This design was run with a modified .lib file in place of the original IHP SG13G2 PDK's. Gate delays, capacitances and power were changed (see the excerpt below), so these are not the results of the original IHP SG13G2. The PDK's .lef, .gds and wire RC files are unchanged.

### src/rtl/mips_pkg.sv
// Shared MIPS front-end definitions: opcodes, fetch FSM states and the IF/ID payload.
package mips_pkg;

  localparam int unsigned INSTR_W = 32;
  localparam int unsigned OP_W    = 6;

  localparam logic [OP_W-1:0] OP_RTYPE = 6'b000000;
  localparam logic [OP_W-1:0] OP_LW    = 6'b100011;
  localparam logic [OP_W-1:0] OP_SW    = 6'b101011;
  localparam logic [OP_W-1:0] OP_BEQ   = 6'b000100;
  localparam logic [OP_W-1:0] OP_J     = 6'b000010;

  localparam logic [INSTR_W-1:0] NOP_INSTR = 32'h0;

  typedef enum logic {
    FETCH = 1'b0,
    DRAIN = 1'b1
  } fetch_state_e;

  typedef struct packed {
    logic [INSTR_W-1:0] instr;
    logic [31:0]        pc4;
  } if_id_t;

  function automatic logic [OP_W-1:0] op_of(input logic [INSTR_W-1:0] instr);
    return instr[INSTR_W-1 -: OP_W];
  endfunction

endpackage

### src/rtl/fetch_stage_if_id_reg.sv
// IF/ID pipeline register with a one-entry skid buffer that absorbs a word acked during a stall.
// Build option FETCH_PERF_EN adds a counter of words loaded into IF/ID.
module if_id_reg
  import mips_pkg::*;
(
  input  logic        clk,
  input  logic        rst,
  input  logic        load,
  input  logic        stall,
  input  logic        flush,
  input  if_id_t      word,
  output logic        valid,
  output if_id_t      entry,
  output logic        valid_nxt_c,
  output logic        skid_nxt_c,
  output logic [31:0] fetch_count
);

  if_id_t entry_q, entry_d;
  if_id_t skid_q, skid_d;
  logic   valid_q, valid_d;
  logic   skid_valid_q, skid_valid_d;
  logic   hold;

  assign hold = valid_q && stall;

  // Flush beats everything; a held entry parks new data in the skid; otherwise skid drains first.
  always_comb begin
    entry_d      = entry_q;
    skid_d       = skid_q;
    valid_d      = valid_q;
    skid_valid_d = skid_valid_q;
    if (flush) begin
      valid_d      = 1'b0;
      skid_valid_d = 1'b0;
    end else if (hold) begin
      if (load) begin
        skid_d       = word;
        skid_valid_d = 1'b1;
      end
    end else if (skid_valid_q) begin
      entry_d      = skid_q;
      valid_d      = 1'b1;
      skid_valid_d = 1'b0;
    end else if (load) begin
      entry_d = word;
      valid_d = 1'b1;
    end else begin
      valid_d = 1'b0;
    end
  end

  always_ff @(posedge clk or posedge rst) begin
    if (rst) begin
      entry_q      <= '{instr: NOP_INSTR, pc4: 32'h0};
      skid_q       <= '{instr: NOP_INSTR, pc4: 32'h0};
      valid_q      <= 1'b0;
      skid_valid_q <= 1'b0;
    end else begin
      entry_q      <= entry_d;
      skid_q       <= skid_d;
      valid_q      <= valid_d;
      skid_valid_q <= skid_valid_d;
    end
  end

  assign valid       = valid_q;
  assign entry       = entry_q;
  assign valid_nxt_c = valid_d;
  assign skid_nxt_c  = skid_valid_d;

`ifdef FETCH_PERF_EN
  logic [31:0] fetch_count_q, fetch_count_d;
  logic        loaded;

  // A word counts once, when it lands in IF/ID (directly or out of the skid).
  assign loaded = !flush && !hold && (skid_valid_q || load);

  always_comb begin
    fetch_count_d = fetch_count_q;
    if (loaded) fetch_count_d = fetch_count_q + 32'd1;
  end

  always_ff @(posedge clk or posedge rst) begin
    if (rst) fetch_count_q <= 32'h0;
    else     fetch_count_q <= fetch_count_d;
  end

  assign fetch_count = fetch_count_q;
`else
  assign fetch_count = 32'h0;
`endif

endmodule

### src/rtl/fetch_stage.sv
// MIPS instruction-fetch stage: PC, imem req/ack handshake, redirect/drain FSM, IF/ID fill.
// Build option FETCH_PERF_EN enables the fetch_count performance counter.
module fetch_stage
  import mips_pkg::*;
#(
  parameter int unsigned       ADDR_W   = 32,
  parameter logic [ADDR_W-1:0] RESET_PC = '0
) (
  input  logic              clk,
  input  logic              rst,
  output logic              imem_req,
  output logic [ADDR_W-1:0] imem_addr,
  input  logic              imem_ack,
  input  logic [31:0]       imem_rdata,
  input  logic              stall,
  input  logic              branch_taken,
  input  logic [ADDR_W-1:0] branch_target,
  input  logic              jump,
  input  logic [25:0]       jump_target,
  output logic              if_id_valid,
  output logic [31:0]       if_id_instr,
  output logic [5:0]        if_id_op,
  output logic [ADDR_W-1:0] if_id_pc4,
  output logic [31:0]       fetch_count
);

  fetch_state_e      state_q, state_d;
  logic [ADDR_W-1:0] pc_q, pc_d;
  logic [ADDR_W-1:0] addr_q, addr_d;
  logic              req_q, req_d;

  logic              ack_acc;
  logic              redirect;
  logic              pending;
  logic [ADDR_W-1:0] redirect_pc;
  logic              load_word;
  logic              flush;
  logic              valid_nxt_c;
  logic              skid_nxt_c;
  if_id_t            word;
  if_id_t            entry;

  assign ack_acc  = req_q && imem_ack;
  assign pending  = req_q && !imem_ack;
  assign redirect = jump || branch_taken;

  // Jump wins over branch; targets always land word-aligned.
  assign redirect_pc = jump ? ADDR_W'({if_id_pc4[ADDR_W-1 -: 4], jump_target, 2'b00})
                            : (branch_target & ~ADDR_W'(3));

  // Data-path controls for IF/ID; kept apart from next-state logic to avoid a feedback through the sub-module.
  always_comb begin
    load_word = 1'b0;
    flush     = 1'b0;
    case (state_q)
      FETCH: begin
        if (redirect)     flush     = 1'b1;
        else if (ack_acc) load_word = 1'b1;
      end
      DRAIN: begin
        if (redirect) flush = 1'b1;
      end
      default: flush = 1'b1;
    endcase
  end

  assign word = '{instr: imem_rdata, pc4: pc_q + ADDR_W'(4)};

  always_comb begin
    state_d = state_q;
    pc_d    = pc_q;
    addr_d  = addr_q;
    req_d   = req_q;
    case (state_q)
      FETCH: begin
        if (redirect) begin
          pc_d  = redirect_pc;
          req_d = 1'b1;
          if (pending) state_d = DRAIN;
          else         addr_d  = redirect_pc;
        end else if (pending) begin
          req_d = 1'b1;
        end else begin
          if (ack_acc) pc_d = pc_q + ADDR_W'(4);
          addr_d = pc_d;
          req_d  = !skid_nxt_c && !(valid_nxt_c && stall);
        end
      end
      DRAIN: begin
        // Old address stays on the bus until its ack; only the target pc moves.
        req_d = 1'b1;
        if (redirect) pc_d = redirect_pc;
        if (ack_acc) begin
          state_d = FETCH;
          addr_d  = pc_d;
        end
      end
      default: begin
        state_d = FETCH;
        req_d   = 1'b0;
      end
    endcase
  end

  always_ff @(posedge clk or posedge rst) begin
    if (rst) begin
      state_q <= FETCH;
      pc_q    <= RESET_PC;
      addr_q  <= RESET_PC;
      req_q   <= 1'b0;
    end else begin
      state_q <= state_d;
      pc_q    <= pc_d;
      addr_q  <= addr_d;
      req_q   <= req_d;
    end
  end

  if_id_reg u_if_id_reg (
    .clk         (clk),
    .rst         (rst),
    .load        (load_word),
    .stall       (stall),
    .flush       (flush),
    .word        (word),
    .valid       (if_id_valid),
    .entry       (entry),
    .valid_nxt_c (valid_nxt_c),
    .skid_nxt_c  (skid_nxt_c),
    .fetch_count (fetch_count)
  );

  assign imem_req    = req_q;
  assign imem_addr   = addr_q;
  assign if_id_instr = entry.instr;
  assign if_id_op    = op_of(entry.instr);
  assign if_id_pc4   = entry.pc4;

endmodule

### config.mk
export PLATFORM = ihp-sg13g2
export DESIGN_NAME = fetch_stage
export DESIGN_NICKNAME = d
export VERILOG_FILES = /design/src/rtl/mips_pkg.sv /design/src/rtl/fetch_stage_if_id_reg.sv /design/src/rtl/fetch_stage.sv
export SDC_FILE = /design/constraint.sdc
export NUM_CORES = 1
export LEC_CHECK = 0
export BUFFER_PORTS_ARGS = -buffer_cell sg13g2_buf_1
export CAP_MARGIN = 10
export CELL_PAD_IN_SITES_DETAIL_PLACEMENT = 0
export CELL_PAD_IN_SITES_GLOBAL_PLACEMENT = 2
export CORE_MARGIN = 20
export CORE_UTILIZATION = 41
export DETAILED_ROUTE_END_ITERATION = 6
export LIB_FILES = /design/modified/sg13g2_stdcell_typ_1p20V_25C.lib
export PLACE_DENSITY = 0.87
export SLEW_MARGIN = 20
export SYNTH_ARGS = -nofsm -noshare
export SYNTH_HDL_FRONTEND = slang
export SYNTH_HIERARCHICAL = 1
export SYNTH_SLANG_ARGS = --single-unit
### constraint.sdc
create_clock -name clk -period 4 [get_ports clk]
set_input_delay 0.6 -clock clk [delete_from_list [all_inputs] [get_ports clk]]
set_output_delay 0.6 -clock clk [all_outputs]
set_load 0.05 [all_outputs]
### ihp-sg13g2_excerpts/config.mk
# From ihp-sg13g2/config.mk (excerpt)
# A value set with ?= is a default, which the design's own settings replace.
export DONT_USE_CELLS += \
sg13g2_lgcp_1 \
sg13g2_sighold \
sg13g2_slgcp_1 \
sg13g2_dfrbp_2
export CORE_MARGIN ?= 17.5
export PLACE_DENSITY ?= 0.65
export MIN_ROUTING_LAYER    ?= Metal2
export MAX_ROUTING_LAYER    ?= Metal5
### ihp-sg13g2_excerpts/tech.lef
# From ihp-sg13g2/lef/sg13g2_tech.lef (excerpt)
LAYER Metal2
  TYPE ROUTING ;
  DIRECTION VERTICAL ;
  PITCH 0.48 ;
  WIDTH 0.20 ;
END Metal2
LAYER Metal3
  TYPE ROUTING ;
  DIRECTION HORIZONTAL ;
  PITCH 0.42 ;
  WIDTH 0.20 ;
END Metal3
LAYER Metal4
  TYPE ROUTING ;
  DIRECTION VERTICAL ;
  PITCH 0.48 ;
  WIDTH 0.20 ;
END Metal4
LAYER Metal5
  TYPE ROUTING ;
  DIRECTION HORIZONTAL ;
  PITCH 0.42 ;
  WIDTH 0.20 ;
END Metal5
# From ihp-sg13g2/lef/sg13g2_stdcell.lef (excerpt)
SITE CoreSite
  CLASS CORE ;
  SIZE 0.48 BY 3.78 ;
END CoreSite
### ihp-sg13g2_excerpts/setRC.tcl
# From ihp-sg13g2/setRC.tcl (excerpt)
# Resistance in kohm and capacitance in pF, per um of wire. Final timing uses extracted values instead.
set_layer_rc -layer Metal2 -resistance 2.53519E-03 -capacitance 1.69121E-04
set_layer_rc -layer Metal3 -resistance 1.54329E-03 -capacitance 1.82832E-04
set_layer_rc -layer Metal4 -resistance 6.31424E-04 -capacitance 1.66454E-04
set_layer_rc -layer Metal5 -resistance 6.84051E-04 -capacitance 8.57431E-05
set_wire_rc -signal -resistance 2.07259E-03 -capacitance 1.73072E-04
set_wire_rc -clock -resistance 2.48603E-03 -capacitance 1.44812E-04
### ihp-sg13g2_excerpts/modified/cells.lib
/* modified .lib: these are not the original PDK's values */
/* An excerpt, not the whole library; the values are the modified ones that the flow read. Cells:
   for some kinds of gate, the type with the most instances after synthesis of the first run. Some
   cells of the worst setup path after synthesis of the first run are included. Delay tables are
   given for some arcs of that path, cut to the rows and columns near its slews and loads. Of an
   arc's conditions, only those that set its delay on the path are kept. The other tables are
   samples, cut to their first index points. Everything else is left out. */
/* /design/modified/sg13g2_stdcell_typ_1p20V_25C.lib (modified) */
library (sg13g2_stdcell_typ_1p20V_25C) {
  delay_model : table_lookup;
  capacitive_load_unit (1,pf);
  leakage_power_unit : "1pW";
  time_unit : "1ns";
  voltage_unit : "1V";
  input_threshold_pct_fall : 50;
  input_threshold_pct_rise : 50;
  nom_voltage : 1.2;
  output_threshold_pct_fall : 50;
  output_threshold_pct_rise : 50;
  slew_lower_threshold_pct_fall : 20;
  slew_lower_threshold_pct_rise : 20;
  slew_upper_threshold_pct_fall : 80;
  slew_upper_threshold_pct_rise : 80;
  power_lut_template (POWER_7x7ds1) {
    variable_1 : input_transition_time;
    variable_2 : total_output_net_capacitance;
  }
  lu_table_template (TIMING_DELAY_7x7ds1) {
    variable_1 : input_net_transition;
    variable_2 : total_output_net_capacitance;
  }
  power_lut_template (passive_POWER_7x1ds1) {
    variable_1 : input_transition_time;
  }
  cell (sg13g2_a21oi_1) {
    area : 9.072;
    cell_leakage_power : 64.1071;
    pin (Y) {
      direction : "output";
      function : "!((A1*A2)+B1)";
      timing () {
        related_pin : "A1";
        timing_sense : negative_unate;
        timing_type : combinational;
        cell_rise (TIMING_DELAY_7x7ds1) {
          index_1 ("0.0186, 0.0966, 0.174");
          index_2 ("0.001, 0.0234");
          values ( \
            "0.0351826, 0.134027", \
            "0.0544859, 0.158371", \
            "0.0650524, 0.178839" \
          );
        }
      }
    }
    pin (A1) {
      direction : "input";
      capacitance : 0.00316462;
    }
    pin (A2) {
      direction : "input";
      capacitance : 0.00320196;
    }
    pin (B1) {
      direction : "input";
      capacitance : 0.0030222;
    }
  }
  cell (sg13g2_and3_1) {
    area : 12.7008;
    cell_leakage_power : 170.128;
    pin (X) {
      direction : "output";
      function : "(A*B*C)";
      timing () {
        related_pin : "A";
        timing_sense : positive_unate;
        timing_type : combinational;
        cell_rise (TIMING_DELAY_7x7ds1) {
          index_1 ("0.0186, 0.0966, 0.174");
          index_2 ("0.001, 0.0234, 0.039");
          values ( \
            "0.0800114, 0.147302, 0.186429", \
            "0.108313, 0.176058, 0.215441", \
            "0.128916, 0.198027, 0.23743" \
          );
        }
      }
    }
    pin (A) {
      direction : "input";
      capacitance : 0.00309358;
    }
    pin (B) {
      direction : "input";
      capacitance : 0.00306758;
    }
    pin (C) {
      direction : "input";
      capacitance : 0.00307743;
    }
  }
  cell (sg13g2_buf_1) {
    area : 7.2576;
    cell_leakage_power : 79.4282;
    pin (X) {
      direction : "output";
      function : "A";
      internal_power () {
        related_pin : "A";
        rise_power (POWER_7x7ds1) {
          index_1 ("0.0186, 0.0966");
          index_2 ("0.001, 0.0234");
          values ( \
            "0.0073716, 0.0079005", \
            "0.00702153, 0.00745505" \
          );
        }
      }
    }
    pin (A) {
      direction : "input";
      capacitance : 0.00199178;
    }
  }
  cell (sg13g2_buf_8) {
    area : 23.5872;
    pin (X) {
      direction : "output";
      function : "A";
      timing () {
        related_pin : "A";
        timing_sense : positive_unate;
        timing_type : combinational;
        cell_rise (TIMING_DELAY_7x7ds1) {
          index_1 ("0.0186, 0.0966");
          index_2 ("0.001, 0.1872");
          values ( \
            "0.0324048, 0.0746524", \
            "0.0543335, 0.0972631" \
          );
        }
      }
    }
    pin (A) {
      direction : "input";
      capacitance : 0.00753789;
    }
  }
  cell (sg13g2_dfrbpq_1) {
    area : 48.9888;
    cell_leakage_power : 500.306;
    pin (Q) {
      direction : "output";
      function : "IQ";
      timing () {
        related_pin : "CLK";
        timing_sense : non_unate;
        timing_type : rising_edge;
        cell_rise (TIMING_DELAY_7x7ds1) {
          index_1 ("0.0186, 0.0966");
          index_2 ("0.001, 0.0234");
          values ( \
            "0.0937872, 0.132934", \
            "0.11633, 0.155821" \
          );
        }
      }
    }
    pin (CLK) {
      direction : "input";
      capacitance : 0.00299125;
      internal_power () {
        rise_power (passive_POWER_7x1ds1) {
          index_1 ("0.0186, 0.0966, 0.174");
          values ( \
            "0.0114887, 0.0110869, 0.0111144" \
          );
        }
      }
    }
    pin (D) {
      direction : "input";
      capacitance : 0.00153319;
    }
    pin (RESET_B) {
      direction : "input";
      capacitance : 0.00549359;
    }
    ff (IQ,IQN) {
      clear : "RESET_B'";
      clocked_on : "CLK";
      next_state : "D";
    }
  }
  cell (sg13g2_inv_1) {
    area : 5.4432;
    cell_leakage_power : 54.1828;
    pin (Y) {
      direction : "output";
      function : "!(A)";
      timing () {
        related_pin : "A";
        timing_sense : negative_unate;
        timing_type : combinational;
        cell_fall (TIMING_DELAY_7x7ds1) {
          index_1 ("0.0186, 0.0966");
          index_2 ("0.001, 0.0234, 0.039");
          values ( \
            "0.0117314, 0.0425674, 0.0628987", \
            "0.0234137, 0.0695315, 0.0917344" \
          );
        }
      }
    }
    pin (A) {
      direction : "input";
      capacitance : 0.00367034;
    }
  }
  cell (sg13g2_mux2_1) {
    area : 18.144;
    cell_leakage_power : 231.559;
    pin (X) {
      direction : "output";
      function : "(!S*A0)+(S*A1)";
      timing () {
        related_pin : "S";
        timing_sense : negative_unate;
        timing_type : combinational;
        when : "(A0 * !A1)";
        cell_fall (TIMING_DELAY_7x7ds1) {
          index_1 ("0.0186, 0.0966");
          index_2 ("0.001, 0.0234");
          values ( \
            "0.0748478, 0.110529", \
            "0.0928757, 0.128518" \
          );
        }
      }
      internal_power () {
        related_pin : "S";
        rise_power (POWER_7x7ds1) {
          index_1 ("0.0186, 0.0966");
          index_2 ("0.001, 0.0234");
          values ( \
            "0.011709, 0.0122", \
            "0.0115912, 0.0120573" \
          );
        }
      }
    }
    pin (A0) {
      direction : "input";
      capacitance : 0.00289177;
    }
    pin (A1) {
      direction : "input";
      capacitance : 0.00299999;
    }
    pin (S) {
      direction : "input";
      capacitance : 0.00525232;
    }
  }
  cell (sg13g2_nand2_1) {
    area : 7.2576;
    cell_leakage_power : 60.1217;
    pin (Y) {
      direction : "output";
      function : "!(A*B)";
      timing () {
        related_pin : "A";
        timing_sense : negative_unate;
        timing_type : combinational;
        cell_rise (TIMING_DELAY_7x7ds1) {
          index_1 ("0.0186, 0.0966");
          index_2 ("0.001, 0.0234");
          values ( \
            "0.0186288, 0.0712254", \
            "0.0358386, 0.106201" \
          );
        }
      }
    }
    pin (A) {
      direction : "input";
      capacitance : 0.0034054;
    }
    pin (B) {
      direction : "input";
      capacitance : 0.00351418;
    }
  }
  cell (sg13g2_nor2_1) {
    area : 7.2576;
    cell_leakage_power : 98.679;
    pin (Y) {
      direction : "output";
      function : "!(A+B)";
      timing () {
        related_pin : "B";
        timing_sense : negative_unate;
        timing_type : combinational;
        cell_rise (TIMING_DELAY_7x7ds1) {
          index_1 ("0.0186, 0.0966");
          index_2 ("0.001, 0.0234");
          values ( \
            "0.0184307, 0.0872997", \
            "0.0303255, 0.105658" \
          );
        }
      }
    }
    pin (A) {
      direction : "input";
      capacitance : 0.0026758;
    }
    pin (B) {
      direction : "input";
      capacitance : 0.00256877;
    }
  }
  cell (sg13g2_nor3_2) {
    area : 16.3296;
    pin (Y) {
      direction : "output";
      function : "!(A+B+C)";
      timing () {
        related_pin : "C";
        timing_sense : negative_unate;
        timing_type : combinational;
        cell_rise (TIMING_DELAY_7x7ds1) {
          index_1 ("0.0186, 0.0966");
          index_2 ("0.001, 0.0468");
          values ( \
            "0.0240749, 0.131834", \
            "0.0361542, 0.147076" \
          );
        }
      }
    }
    pin (A) {
      direction : "input";
      capacitance : 0.00506853;
    }
    pin (B) {
      direction : "input";
      capacitance : 0.00506158;
    }
    pin (C) {
      direction : "input";
      capacitance : 0.00490323;
    }
  }
  cell (sg13g2_o21ai_1) {
    area : 9.072;
    cell_leakage_power : 115.242;
    pin (Y) {
      direction : "output";
      function : "!((A1+A2)*B1)";
      timing () {
        related_pin : "A1";
        timing_sense : negative_unate;
        timing_type : combinational;
        cell_rise (TIMING_DELAY_7x7ds1) {
          index_1 ("0.0186, 0.0966, 0.174");
          index_2 ("0.001, 0.0234, 0.039");
          values ( \
            "0.0574837, 0.192319, 0.284646", \
            "0.0819995, 0.220188, 0.312758", \
            "0.0979402, 0.244038, 0.336947" \
          );
        }
      }
    }
    pin (A1) {
      direction : "input";
      capacitance : 0.00367499;
    }
    pin (A2) {
      direction : "input";
      capacitance : 0.00364125;
    }
    pin (B1) {
      direction : "input";
      capacitance : 0.0034985;
    }
  }
  cell (sg13g2_or2_1) {
    area : 9.072;
    cell_leakage_power : 120.64;
    pin (X) {
      direction : "output";
      function : "(A+B)";
      timing () {
        related_pin : "A";
        timing_sense : positive_unate;
        timing_type : combinational;
        cell_rise (TIMING_DELAY_7x7ds1) {
          index_1 ("0.0186, 0.0966, 0.174");
          index_2 ("0.001, 0.0234");
          values ( \
            "0.028747, 0.0623939", \
            "0.0477005, 0.0816143", \
            "0.0599235, 0.0942806" \
          );
        }
      }
    }
    pin (A) {
      direction : "input";
      capacitance : 0.00293781;
    }
    pin (B) {
      direction : "input";
      capacitance : 0.00273357;
    }
  }
  cell (sg13g2_tielo) {
    area : 7.2576;
    cell_leakage_power : 52.0632;
    pin (L_LO) {
      direction : "output";
      function : "0";
    }
  }
  cell (sg13g2_xnor2_1) {
    area : 14.5152;
    cell_leakage_power : 192.819;
    pin (Y) {
      direction : "output";
      function : "!(A^B)";
      timing () {
        related_pin : "A";
        timing_sense : non_unate;
        timing_type : combinational;
        cell_rise (TIMING_DELAY_7x7ds1) {
          index_1 ("0.0186, 0.0966");
          index_2 ("0.001, 0.0234");
          values ( \
            "0.0440608, 0.150996", \
            "0.0663696, 0.177052" \
          );
        }
      }
    }
    pin (A) {
      direction : "input";
      capacitance : 0.00522826;
    }
    pin (B) {
      direction : "input";
      capacitance : 0.00473213;
    }
  }
}
The following results are with the modified .lib, not the original.
### The excerpt's cells in the synthesized netlist of the first run

Instances and area:

| cell type | count | area (um^2) |
|---|---|---|
| mux2_1 | 207 | 3,755.8 |
| dfrbpq_1 | 196 | 9,601.8 |
| buf_1 | 76 | 551.6 |
| o21ai_1 | 55 | 499.0 |
| nand2_1 | 42 | 304.8 |
| nor2_1 | 34 | 246.8 |
| xnor2_1 | 29 | 420.9 |
| a21oi_1 | 25 | 226.8 |
| buf_8 | 11 | 259.5 |
| inv_1 | 10 | 54.4 |
| and3_1 | 5 | 63.5 |
| nor3_2 | 3 | 49.0 |
| or2_1 | 3 | 27.2 |
| tielo | 1 | 7.3 |
| types not in the excerpt (21) | 161 | 2,017.1 |
| total | 858 | 18,085.4 |

### Slew, load and delay along the worst setup path after synthesis of the first run

No wires, ideal clock.

| launch | value |
|---|---|
| path kind | input port to flip-flop |
| input arrival | 0.6000 ns |

Arc by arc:

| cell type | timing arc | transitions | input slew (ns) | load (pF) | arc delay (ns) | output arrival (ns) |
|---|---|---|---|---|---|---|
| buf_1 | A -> X | fall -> fall | 0.0000 | 0.0244 | 0.0591 | 0.6591 |
| buf_1 | A -> X | fall -> fall | 0.0479 | 0.0312 | 0.0801 | 0.7392 |
| nor2_1 | B -> Y | fall -> rise | 0.0598 | 0.0020 | 0.0280 | 0.7672 |
| buf_1 | A -> X | rise -> rise | 0.0229 | 0.0292 | 0.0773 | 0.8446 |
| inv_1 | A -> Y | rise -> fall | 0.0736 | 0.0225 | 0.0600 | 0.9046 |
| buf_1 | A -> X | fall -> fall | 0.0486 | 0.0471 | 0.1009 | 1.0055 |
| nor2_1 | A -> Y | fall -> rise | 0.0875 | 0.0064 | 0.0498 | 1.0554 |
| nor2_1 | B -> Y | rise -> fall | 0.0399 | 0.0104 | 0.0272 | 1.0826 |
| nor3_2 | C -> Y | fall -> rise | 0.0231 | 0.0077 | 0.0405 | 1.1230 |
| buf_8 | A -> X | rise -> rise | 0.0454 | 0.1127 | 0.0654 | 1.1885 |
| buf_16 | A -> X | rise -> rise | 0.0401 | 0.0530 | 0.0445 | 1.2329 |
| mux2_1 | S -> X | rise -> fall | 0.0162 | 0.0015 | 0.0752 | 1.3081 |

| at the end point | value |
|---|---|
| data arrival time | 1.3081 ns |
| data required time | 3.9298 ns |
| slack | 2.6217 ns |

The following results are with the modified .lib, not the original.
==> results of run 1 <==
## cell families (layout without fill, tap and decap cells)
group | count (synthesis) | in the layout
mux | 207 | 207
flops | 196 | 196
simple gates | 177 | 177
buf+inv | 117 | 354
compound gates | 106 | 106
xor+xnor | 54 | 54
other cells | 1 | 32
## cells in the final DEF, fill, tap and decap left out, drive strengths merged, types with 3 or more instances in the layout
| cell type | instances |
|---|---|
| tielo | 32 |
| nand4 | 15 |
| a221oi | 6 |
| nand2 | 43 |
| nor2b | 6 |
| o21ai | 55 |
| dfrbpq | 196 |
| a21o | 7 |
| nand3 | 20 |
| xnor2 | 29 |
| and3 | 5 |
| nor4 | 10 |
| nor3 | 10 |
| nor2 | 35 |
| inv | 10 |
| buf | 344 |
| and2 | 4 |
| a22oi | 13 |
| mux2 | 207 |
| nand3b | 9 |
| nand2b | 12 |
| a21oi | 25 |
| or2 | 3 |
| xor2 | 25 |
## registers in the layout, indices dropped and copies added, names as in the netlist
signal                    count
u_if_id_reg/entry            64
u_if_id_reg/skid_valid_q      1
state_q                       1
pc_q                         32
u_if_id_reg/valid             1
imem_addr                    32
u_if_id_reg/skid_q           64
imem_req                      1
## cell type report
| class | count | area (µm²) |
|---|---|---|
| Inverter | 10 | 54.43 |
| Clock buffer | 53 | 1562 |
| Fill cell | 2394 | 22050 |
| Sequential cell | 196 | 9602 |
| Timing Repair Buffer | 291 | 2112 |
| Tie cell | 32 | 232.2 |
| Multi-Input combinational cell | 544 | 7207 |
## worst register-to-register path, stage by stage, from the launching register on
cell and delay [ps]:
dfrbpq_1 140, nand4_1 330, nor4_1 420, nand4_1 350, xnor2_1 150, mux2_1 70, mux2_1 50
## final timing paths
| kind | slack [ps] | cells after the start | to | from |
|---|---|---|---|---|
| setup / recovery | 2330 | 10 | u_if_id_reg/entry[35] | imem_ack |
| hold / removal | 170 | 2 | imem_addr[14] | imem_addr[14] |
| setup reg to reg | 2420 | 6 | u_if_id_reg/entry[31] | pc_q[3] |
| hold reg to reg | 170 | 2 | imem_addr[14] | imem_addr[14] |
| max in group asynchronous | 2600 | 9 | u_if_id_reg/skid_q[24] | rst |
| min in group asynchronous | 590 | 2 | u_if_id_reg/skid_q[3] | rst |
## through the flow
step	area (µm²)	hold slack (ps)	worst slack (ps)	utilization
2_1_floorplan	18310	169.3	1948	-
5_1_grt	20770	169.6	2282	0.4851
3_3_place_gp	19210	169.6	2138	0.4486
4_1_cts	20770	175.2	2334	0.4851
3_5_place_dp	19210	173.0	2119	0.4486
6_report	20770	172.7	2334	0.4851
## report_power, final
| part | switching [W] | internal (W) |
|---|---|---|
| Clock | 0.000589 | 0.00157 |
| Sequential | 0.0000902 | 0.00303 |
| Combinational | 0.000551 | 0.000278 |
| Total | 0.00123 | 0.00488 |
## cell usage after synthesis, types with 2 or more instances
cell type / n / area, µm²
and3_1: 5 / 63.50
buf_2: 13 / 117.9
nor3_1: 7 / 63.50
nand4_1: 15 / 163.3
or2_1: 3 / 27.22
nor2b_1: 6 / 54.43
dfrbpq_1: 196 / 9602
a21o_1: 7 / 88.91
nor2_1: 34 / 246.8
xnor2_1: 29 / 420.9
or4_1: 2 / 29.03
buf_16: 6 / 272.2
and2_1: 4 / 36.29
mux2_1: 207 / 3756
buf_1: 76 / 551.6
a221oi_1: 6 / 87.09
nand2b_1: 12 / 108.9
xor2_1: 25 / 362.9
o21ai_1: 55 / 499.0
a22oi_1: 13 / 141.0
nor4_1: 9 / 97.98
a21oi_1: 25 / 226.8
or3_1: 2 / 25.40
buf_8: 11 / 259.5
nand3_1: 20 / 181.4
nor3_2: 3 / 48.99
nand3b_1: 9 / 114.3
nand2_1: 42 / 304.8
inv_1: 10 / 54.43
## per-layer routing
metal	up-vias	GRT usage	part of all wire
Metal4	0	0	0.0078
Metal3	49	0.1356	0.50
Metal2	3155	0.1720	0.49
Metal5	-	0	0
Metal1	3620	-	-
==> flow_summary_export.csv, run 1 <==
group,metric,value,unit
run_status,outcome,"finished with violations",
run_status,violations,"fanout limit",
drt,final_antenna_net_count,0,
sta,tns,0,ps
drt,viasPerCell,6.060,
synth,synth.area.mux_share,0.2077,
pwr,leakage,1351,nW
cts,cts_buffer_depth,3,
drt,num_vias,6824,
cts,cts_tree,"done",
floorplanning,coreArea,0.04282,mm²
synth,synth_flop_cell,"dfrbpq_1",
floorplanning,floorplan.die_area,0.06252,mm²
floorplanning,rows,54,
sta,max-slew-margin-rel,0.8142,
drt,drt-metal2-wl,17.72,mm
worst_setup_path,critPathMaxFanout,8,
place,dp_hpwl,29.01,mm
worst_setup_path,path_cells,"buf_1, nand3b_1, nor2_1, nor2_1, nor3_2, buf_1, buf_1, buf_1, buf_1, mux2_1",
worst_setup_path,critPathRequiredTime,4130,ps
cts,clk_latency,200,ps
grt,grt_overflow,0,
drt,first_iter_violations,230,
finish,drive_above_1_share,0.05240,
grt,grt_max_degree,17,
finish,area_delta_synth_final,14.84,%
grt,grt_pass1_wl,53.96,mm
drt,drc,0,
sta,setup_viol,0,
grt,grt_antenna_before_repair,0,
sta,fin_worst_skew,12.92,ps
pwr,power_density,294.4,mW/mm²
synth,synth_xor_area_frac,0.04334,
worst_setup_path,worst-path-buf-inv,5,
sta,rsz0062_at_grt,"false",
finish,n_antenna_cell,0,
cts,cts_setup_buffers,0,
worst_setup_path,critPathKind,"primary input to flip-flop",
worst_setup_path,path_common_cell,"buf_1",
flow_run,maxCapViolCount,0,
finish,instances_no_fill,1126,
sta,final-hold-violation-count,0,
cts,cts.repair.resized,0,
floorplanning,die_y,250.0,µm
floorplanning,initial_utilization,0.4224,
worst_setup_path,cp-end-kind,"flip-flop",
cts,h-tree-depth,5,
synth,ys_warn_count,4,
worst_setup_path,start_kind,"primary input",
cts,clockRootBuffer,"buf_8",
drt,first_pass_iters,4,
place,numPortBuffers,197,
sta,drv_slew,0,
grt,grt_pass1_vias,7538,
cts,clk_pin_slew,20,ps
worst_setup_path,cp_top_family,"buffers and inverters",
hold_path,hp-class,"flip-flop to flip-flop",
worst_setup_path,cp.arrival,1790,ps
synth,ys_seq_area_frac,0.5309,
synth,yosysUniqueCellTypes,35,
place,dp.cells,1073,
floorplanning,tap_cells,0,
synth,syn_inst,858,
synth,synth-compound-area-share,0.05766,
synth,syn_area,0.01809,mm²
floorplanning,ioPinCount,232,
cts,hold_buffers,0,
cts,clock-sinks,196,
synth,avgSynthCellArea,21.08,µm²
sta,drv_fanout,1,
pwr,ir_drop,4.087,mV
floorplanning,die_x,250.0,µm
finish,finalNetCount,1220,
cts,cts_buffers,49,
worst_setup_path,cp_slowest_cell,"nand3b_1",
grt,track_usage,0.07607,
drt,wire_per_inst,32.00,µm
place,place_congestion,0.5592,
synth,ys_ff_latch,196,
drt,routed_wl,36.03,mm
synth,synth_comb_area_leader,"multiplexers",
sta,tightest_slew,466.0,ps
sta,fin_crit_sh,0.4165,
synth,synth-simple-area-share,0.08979,
sta,fmax,0.6002,GHz
worst_setup_path,slowest_delay,300,ps
drt,route.metal4.wl,281,µm
sta,layout_min_cycle_time,1666,ps
drt,wl_metal3,18.02,mm
pwr,power,0.006114,W
Power figures use the tool's default switching activity.
==> inputs of run 2 (changes only) <==
--- a/config.mk
+++ b/config.mk
@@ -10,10 +10,10 @@
 export CELL_PAD_IN_SITES_DETAIL_PLACEMENT = 0
 export CELL_PAD_IN_SITES_GLOBAL_PLACEMENT = 2
 export CORE_MARGIN = 20
-export CORE_UTILIZATION = 41
+export CORE_UTILIZATION = 38
 export DETAILED_ROUTE_END_ITERATION = 6
 export LIB_FILES = /design/modified/sg13g2_stdcell_typ_1p20V_25C.lib
-export PLACE_DENSITY = 0.87
+export PLACE_DENSITY = 0.81
 export SLEW_MARGIN = 20
 export SYNTH_ARGS = -nofsm -noshare
 export SYNTH_HDL_FRONTEND = slang
==> constraint.sdc (replaced) <==
create_clock -name clk -period 1.6 [get_ports clk]
set_input_delay 0.24 -clock clk [delete_from_list [all_inputs] [get_ports clk]]
set_output_delay 0.24 -clock clk [all_outputs]
set_load 0.05 [all_outputs]
The following results are with the modified .lib, not the original.
==> flow_summary_export.csv, run 2 (same netlist as run 1, synthesis figures left out) <==
group,metric,value,unit
run_status,outcome,"finished with violations",
run_status,violations,"fanout limit",
pwr,power,0.01526,W
sta,whs,156.8,ps
grt,grt_pass1_vias,7522,
pwr,leakage,1578,nW
worst_setup_path,path_cells,"nand3_1, nor4_1, buf_1, buf_1, nand4_1, xor2_1, o21ai_1",
finish,finalNetCount,1224,
floorplanning,ioPinCount,232,
floorplanning,floorplan.die_area,0.06665,mm²
grt,grt_max_degree,17,
sta,final-hold-violation-count,0,
drt,viasPerCell,5.988,
sta,drv_fanout,1,
sta,fin_crit_sh,0.6910,
sta,drv_slew,0,
drt,wire_per_inst,32.26,µm
drt,wl_metal3,18.43,mm
grt,grt_pass1_wl,54.01,mm
place,numPortBuffers,197,
grt,grt_antenna_before_repair,0,
sta,fin_worst_skew,9.496,ps
cts,clockRootBuffer,"buf_8",
worst_setup_path,path_common_cell,"buf_1",
worst_setup_path,critPathMaxFanout,7,
place,placed_area,0.01925,mm²
sta,max-slew-margin-rel,0.8081,
place,place_congestion,0.5582,
cts,hold_buffers,0,
cts,cts_tree,"done",
worst_setup_path,r2r_start,"pc_q[13]",
drt,final_antenna_net_count,0,
sta,fmax,0.9045,GHz
worst_setup_path,critPathLaunch,"pc_q[13]",
drt,first_pass_iters,4,
place,dp_hpwl,29.58,mm
hold_path,hp-class,"primary input to flip-flop",
floorplanning,coreArea,0.04695,mm²
sta,layout_min_cycle_time,1106,ps
finish,fin_util,0.4432,
sta,tns,0,ps
cts,clock-sinks,196,
sta,setup_viol,0,
flow_run,maxCapViolCount,0,
finish,mostFrequentLayoutCells,"buf_1, mux2_1, dfrbpq_1",
sta,tightest_slew,481.2,ps
cts,clk_pin_slew,20,ps
grt,metal4_usage,0,
drt,first_iter_violations,265,
cts,h-tree-depth,5,
pwr,ir_drop,10.22,mV
finish,nFillCells,2756,
floorplanning,die_y,258.2,µm
grt,grt_overflow,0,
grt,use_metal2,0.1591,
cts,cts_buffer_depth,3,
worst_setup_path,cp.arrival,1220,ps
finish,final_common_cell,"buf_1",
finish,drive_above_1_share,0.05664,
floorplanning,rows,57,
cts,cts.repair.resized,0,
worst_setup_path,start_kind,"flip-flop",
hold_path,min_from,"imem_rdata[5]",
grt,grt_busiest_layer,"Metal2",
cts,cts_setup_buffers,0,
worst_setup_path,cp_slowest_cell,"nor4_1",
grt,use_metal3,0.1307,
drt,drc,0,
cts,cts_buffers,49,
finish,final_area,0.02081,mm²
floorplanning,die_x,258.2,µm
floorplanning,initial_utilization,0.3852,
worst_setup_path,critPathRequiredTime,1710,ps
grt,track_usage,0.07188,
drt,route.metal4.wl,480,µm
floorplanning,tap_cells,0,
sta,rsz0062_at_grt,"false",
pwr,power_density,733.3,mW/mm²
finish,n_antenna_cell,0,
drt,drt-metal2-wl,17.54,mm
worst_setup_path,critPathKind,"flip-flop to flip-flop",
drt,num_vias,6767,
cts,clk_latency,190,ps
worst_setup_path,cp-end-kind,"flip-flop",
worst_setup_path,slowest_delay,200,ps
drt,routed_wl,36.45,mm
finish,area_delta_synth_final,15.05,%
==> run 2: changes by cell type in the layout (fill, tap and decap cells not counted) <==
| cell | before | now |
|---|---|---|
| buf_2 | 0 | 4 |
| inv_1 | 10 | 9 |
| inv_2 | 0 | 1 |
==> run 2: worst paths after layout <==
path	slack [ps]	to	depth (start not counted)
setup / recovery	490	pc_q[26]	7
hold / removal	160	u_if_id_reg/skid_q[37]	2
setup reg to reg	490	pc_q[26]	7
hold reg to reg	170	u_if_id_reg/entry[50]	1
max in group asynchronous	990	u_if_id_reg/entry[33]	5
min in group asynchronous	210	u_if_id_reg/skid_q[2]	2
==> run 2: power by group <==
part           internal, W  switching (W)
Clock              0.00393        0.00144
Sequential         0.00758       0.000221
Combinational     0.000697        0.00139
Total               0.0122        0.00305
==> run 2: final cells by class <==
| class | count | area (µm²) | share of cell area |
|---|---|---|---|
| clock buffer | 53 | 1562 | 0.07508 |
| inverter | 10 | 56.25 | 0.002703 |
| multi-input combinational | 544 | 7207 | 0.3464 |
| sequential | 196 | 9602 | 0.4615 |
| tie | 32 | 232.2 | 0.01116 |
| timing repair buffer | 295 | 2148 | 0.1032 |
==> run 2: metrics by stage <==
stage,worst slack [ps],cells
floorplan,559.0,889
global placement,496.4,1077
detailed placement,480.5,1077
CTS,506.6,1130
global route,385.6,1130
finish,494.4,1130
==> run 2: per-layer routing <==
| metal | share of wire | vias to the layer above |
|---|---|---|
| Metal1 | - | 3636 |
| Metal2 | 0.48 | 3080 |
| Metal3 | 0.51 | 51 |
| Metal4 | 0.013 | 0 |
| Metal5 | 0 | - |
==> run 2: critical path: cells and delay by family, from the launching register on <==
family          cells  cell delay [ps]
flops               1              150
compound gates      1               90
xor+xnor            1              120
simple gates        3              490
buf+inv             2              180
==> inputs of run 3 (changes only) <==
--- a/config.mk
+++ b/config.mk
@@ -10,10 +10,10 @@
 export CELL_PAD_IN_SITES_DETAIL_PLACEMENT = 0
 export CELL_PAD_IN_SITES_GLOBAL_PLACEMENT = 2
 export CORE_MARGIN = 20
-export CORE_UTILIZATION = 38
+export CORE_UTILIZATION = 35
 export DETAILED_ROUTE_END_ITERATION = 6
 export LIB_FILES = /design/modified/sg13g2_stdcell_typ_1p20V_25C.lib
-export PLACE_DENSITY = 0.81
+export PLACE_DENSITY = 0.79
 export SLEW_MARGIN = 20
 export SYNTH_ARGS = -nofsm -noshare
 export SYNTH_HDL_FRONTEND = slang
==> constraint.sdc (replaced) <==
create_clock -name clk -period 1 [get_ports clk]
set_input_delay 0.15 -clock clk [delete_from_list [all_inputs] [get_ports clk]]
set_output_delay 0.15 -clock clk [all_outputs]
set_load 0.05 [all_outputs]
The following results are with the modified .lib, not the original.
==> flow_summary_export.csv, run 3 (same netlist as run 1, synthesis figures left out) <==
group,metric,value,unit
sta,fmax,1.081,GHz
worst_setup_path,cp_slowest_cell,"nor4_2",
finish,n_antenna_cell,0,
cts,clk_latency,190,ps
grt,track_usage,0.06996,
drt,routed_wl,38.17,mm
worst_setup_path,cp.arrival,1030,ps
grt,grt_antenna_before_repair,0,
floorplanning,coreArea,0.05063,mm²
floorplanning,floorplan.die_area,0.07146,mm²
floorplanning,initial_utilization,0.3572,
worst_setup_path,reg2reg_depth,6,
finish,mostFrequentLayoutCells,"buf_1, mux2_1, dfrbpq_1",
flow_run,maxCapViolCount,0,
cts,clockRootBuffer,"buf_8",
drt,first_iter_violations,198,
place,place_congestion,0.5777,
grt,grt_overflow,0,
place,dp.cells,1129,
cts,clk_pin_slew,20,ps
sta,drv_fanout,1,
worst_setup_path,critPathMaxFanout,8,
finish,area_delta_synth_final,17.68,%
drt,num_vias,6962,
grt,grt_pass1_vias,7740,
drt,drc,0,
floorplanning,die_y,267.3,µm
worst_setup_path,critPathKind,"flip-flop to flip-flop",
run_status,violations,"fanout limit",
finish,finalNetCount,1276,
sta,setup_viol,0,
grt,grt_pass1_wl,56.95,mm
cts,hold_buffers,0,
hold_path,hp-class,"primary input to flip-flop",
cts,clock-sinks,196,
cts,cts_tree,"done",
worst_setup_path,rrSetupSlack,70,ps
floorplanning,rows,59,
floorplanning,die_x,267.3,µm
sta,fin_worst_skew,3.512,ps
sta,rsz0062_at_grt,"false",
finish,instances_no_fill,1182,
worst_setup_path,path_cells,"nand4_1, buf_1, nor4_2, nand3_1, xor2_1, a221oi_1",
floorplanning,tap_cells,0,
sta,tns,0,ps
place,dp_hpwl,31.05,mm
worst_setup_path,cp-end-kind,"flip-flop",
place,numPortBuffers,197,
cts,cts_buffer_depth,3,
cts,cts_setup_buffers,0,
sta,drv_slew,0,
cts,h-tree-depth,5,
pwr,power_density,1153,mW/mm²
finish,drive_above_1_share,0.07276,
hold_path,min_path_cells,2,
worst_setup_path,slowest_delay,170,ps
worst_setup_path,start_kind,"flip-flop",
worst_setup_path,critPathRequiredTime,1110,ps
grt,grt_max_degree,17,
finish,final_common_cell,"buf_1",
drt,wire_per_inst,32.29,µm
cts,cts_buffers,49,
floorplanning,ioPinCount,232,
pwr,ir_drop,10.98,mV
drt,viasPerCell,5.890,
sta,layout_min_cycle_time,925.1,ps
drt,first_pass_iters,4,
sta,final-hold-violation-count,0,
run_status,outcome,"finished with violations",
sta,tightest_slew,177.8,ps
drt,final_antenna_net_count,0,
sta,fin_crit_sh,0.9251,
pwr,leakage,1757,nW
sta,max-slew-margin-rel,0.9291,
-- run 3: cell types whose count changed in the layout (fill, tap and decap cells not counted) --
cell,previous run,this run
buf_1,291,322
buf_2,4,21
nor4_2,1,2
nor4_1,9,8
buf_4,4,5
buf_8,33,36
-- run 3: per-layer routing --
metal | wire (µm) | vias up | track usage
Metal5 | 0 | - | 0
Metal2 | 18870 | 3192 | 0.1563
Metal3 | 19060 | 26 | 0.1260
Metal1 | - | 3744 | -
Metal4 | 238 | 0 | 0
-- run 3: layout make-up --
cell class	instances	area, µm²
Timing Repair Buffer	347	2613
Clock buffer	53	1562
Inverter	10	56.25
Multi-Input combinational cell	544	7218
Tie cell	32	232.2
Fill cell	3042	29350
Sequential cell	196	9602
-- run 3: final timing paths --
path / startpoint / end
max in group asynchronous: rst / imem_addr[12]
min: imem_rdata[6] / u_if_id_reg/skid_q[38]
min in group asynchronous: rst / u_if_id_reg/entry[0]
max reg2reg: pc_q[10] / imem_addr[15]
max: pc_q[10] / imem_addr[15]
min reg2reg: imem_addr[14] / imem_addr[14]
-- run 3: report_power, final --
group / total, W / switching (W) / internal [W]
Combinational: 0.00345 / 0.00229 / 0.00116
Clock: 0.00865 / 0.00236 / 0.00630
Sequential: 0.0124 / 0.000320 / 0.0121
Total: 0.0245 / 0.00496 / 0.0196
-- run 3: repair_timing --
| item | CTS | global route |
|---|---|---|
| endpoints found under the hold margin | 0 | 0 |
| gates resized for setup | 0 | 1 |
| setup endpoints to repair | 0 | 1 |
-- run 3: per-stage QoR --
stage / hold WS [ps] / instance area, µm² / utilization / total power (W) / setup slack, ps
detailed placement: 171.6 / 19710 / 0.3893 / 0.01602 / 42.65
global route: 45.43 / 21280 / 0.4203 / 0.02533 / 13.08
floorplan: 169.3 / 18310 / - / 0.01500 / 48.99
finish: 71.37 / 21280 / 0.4203 / 0.02454 / 74.90
global placement: 170.0 / 19710 / 0.3893 / 0.01599 / 75.96
CTS: 45.93 / 21270 / 0.4201 / 0.02473 / 75.00
-- run 3: critical path: cells and delay by family (launching register included) --
kind	cells	cell delay, ps
AOI/OAI and AO/OA	1	110
and+or+nand+nor	3	370
xor gates and xnor gates	1	110
buffers and inverters	1	110
DFF	1	140
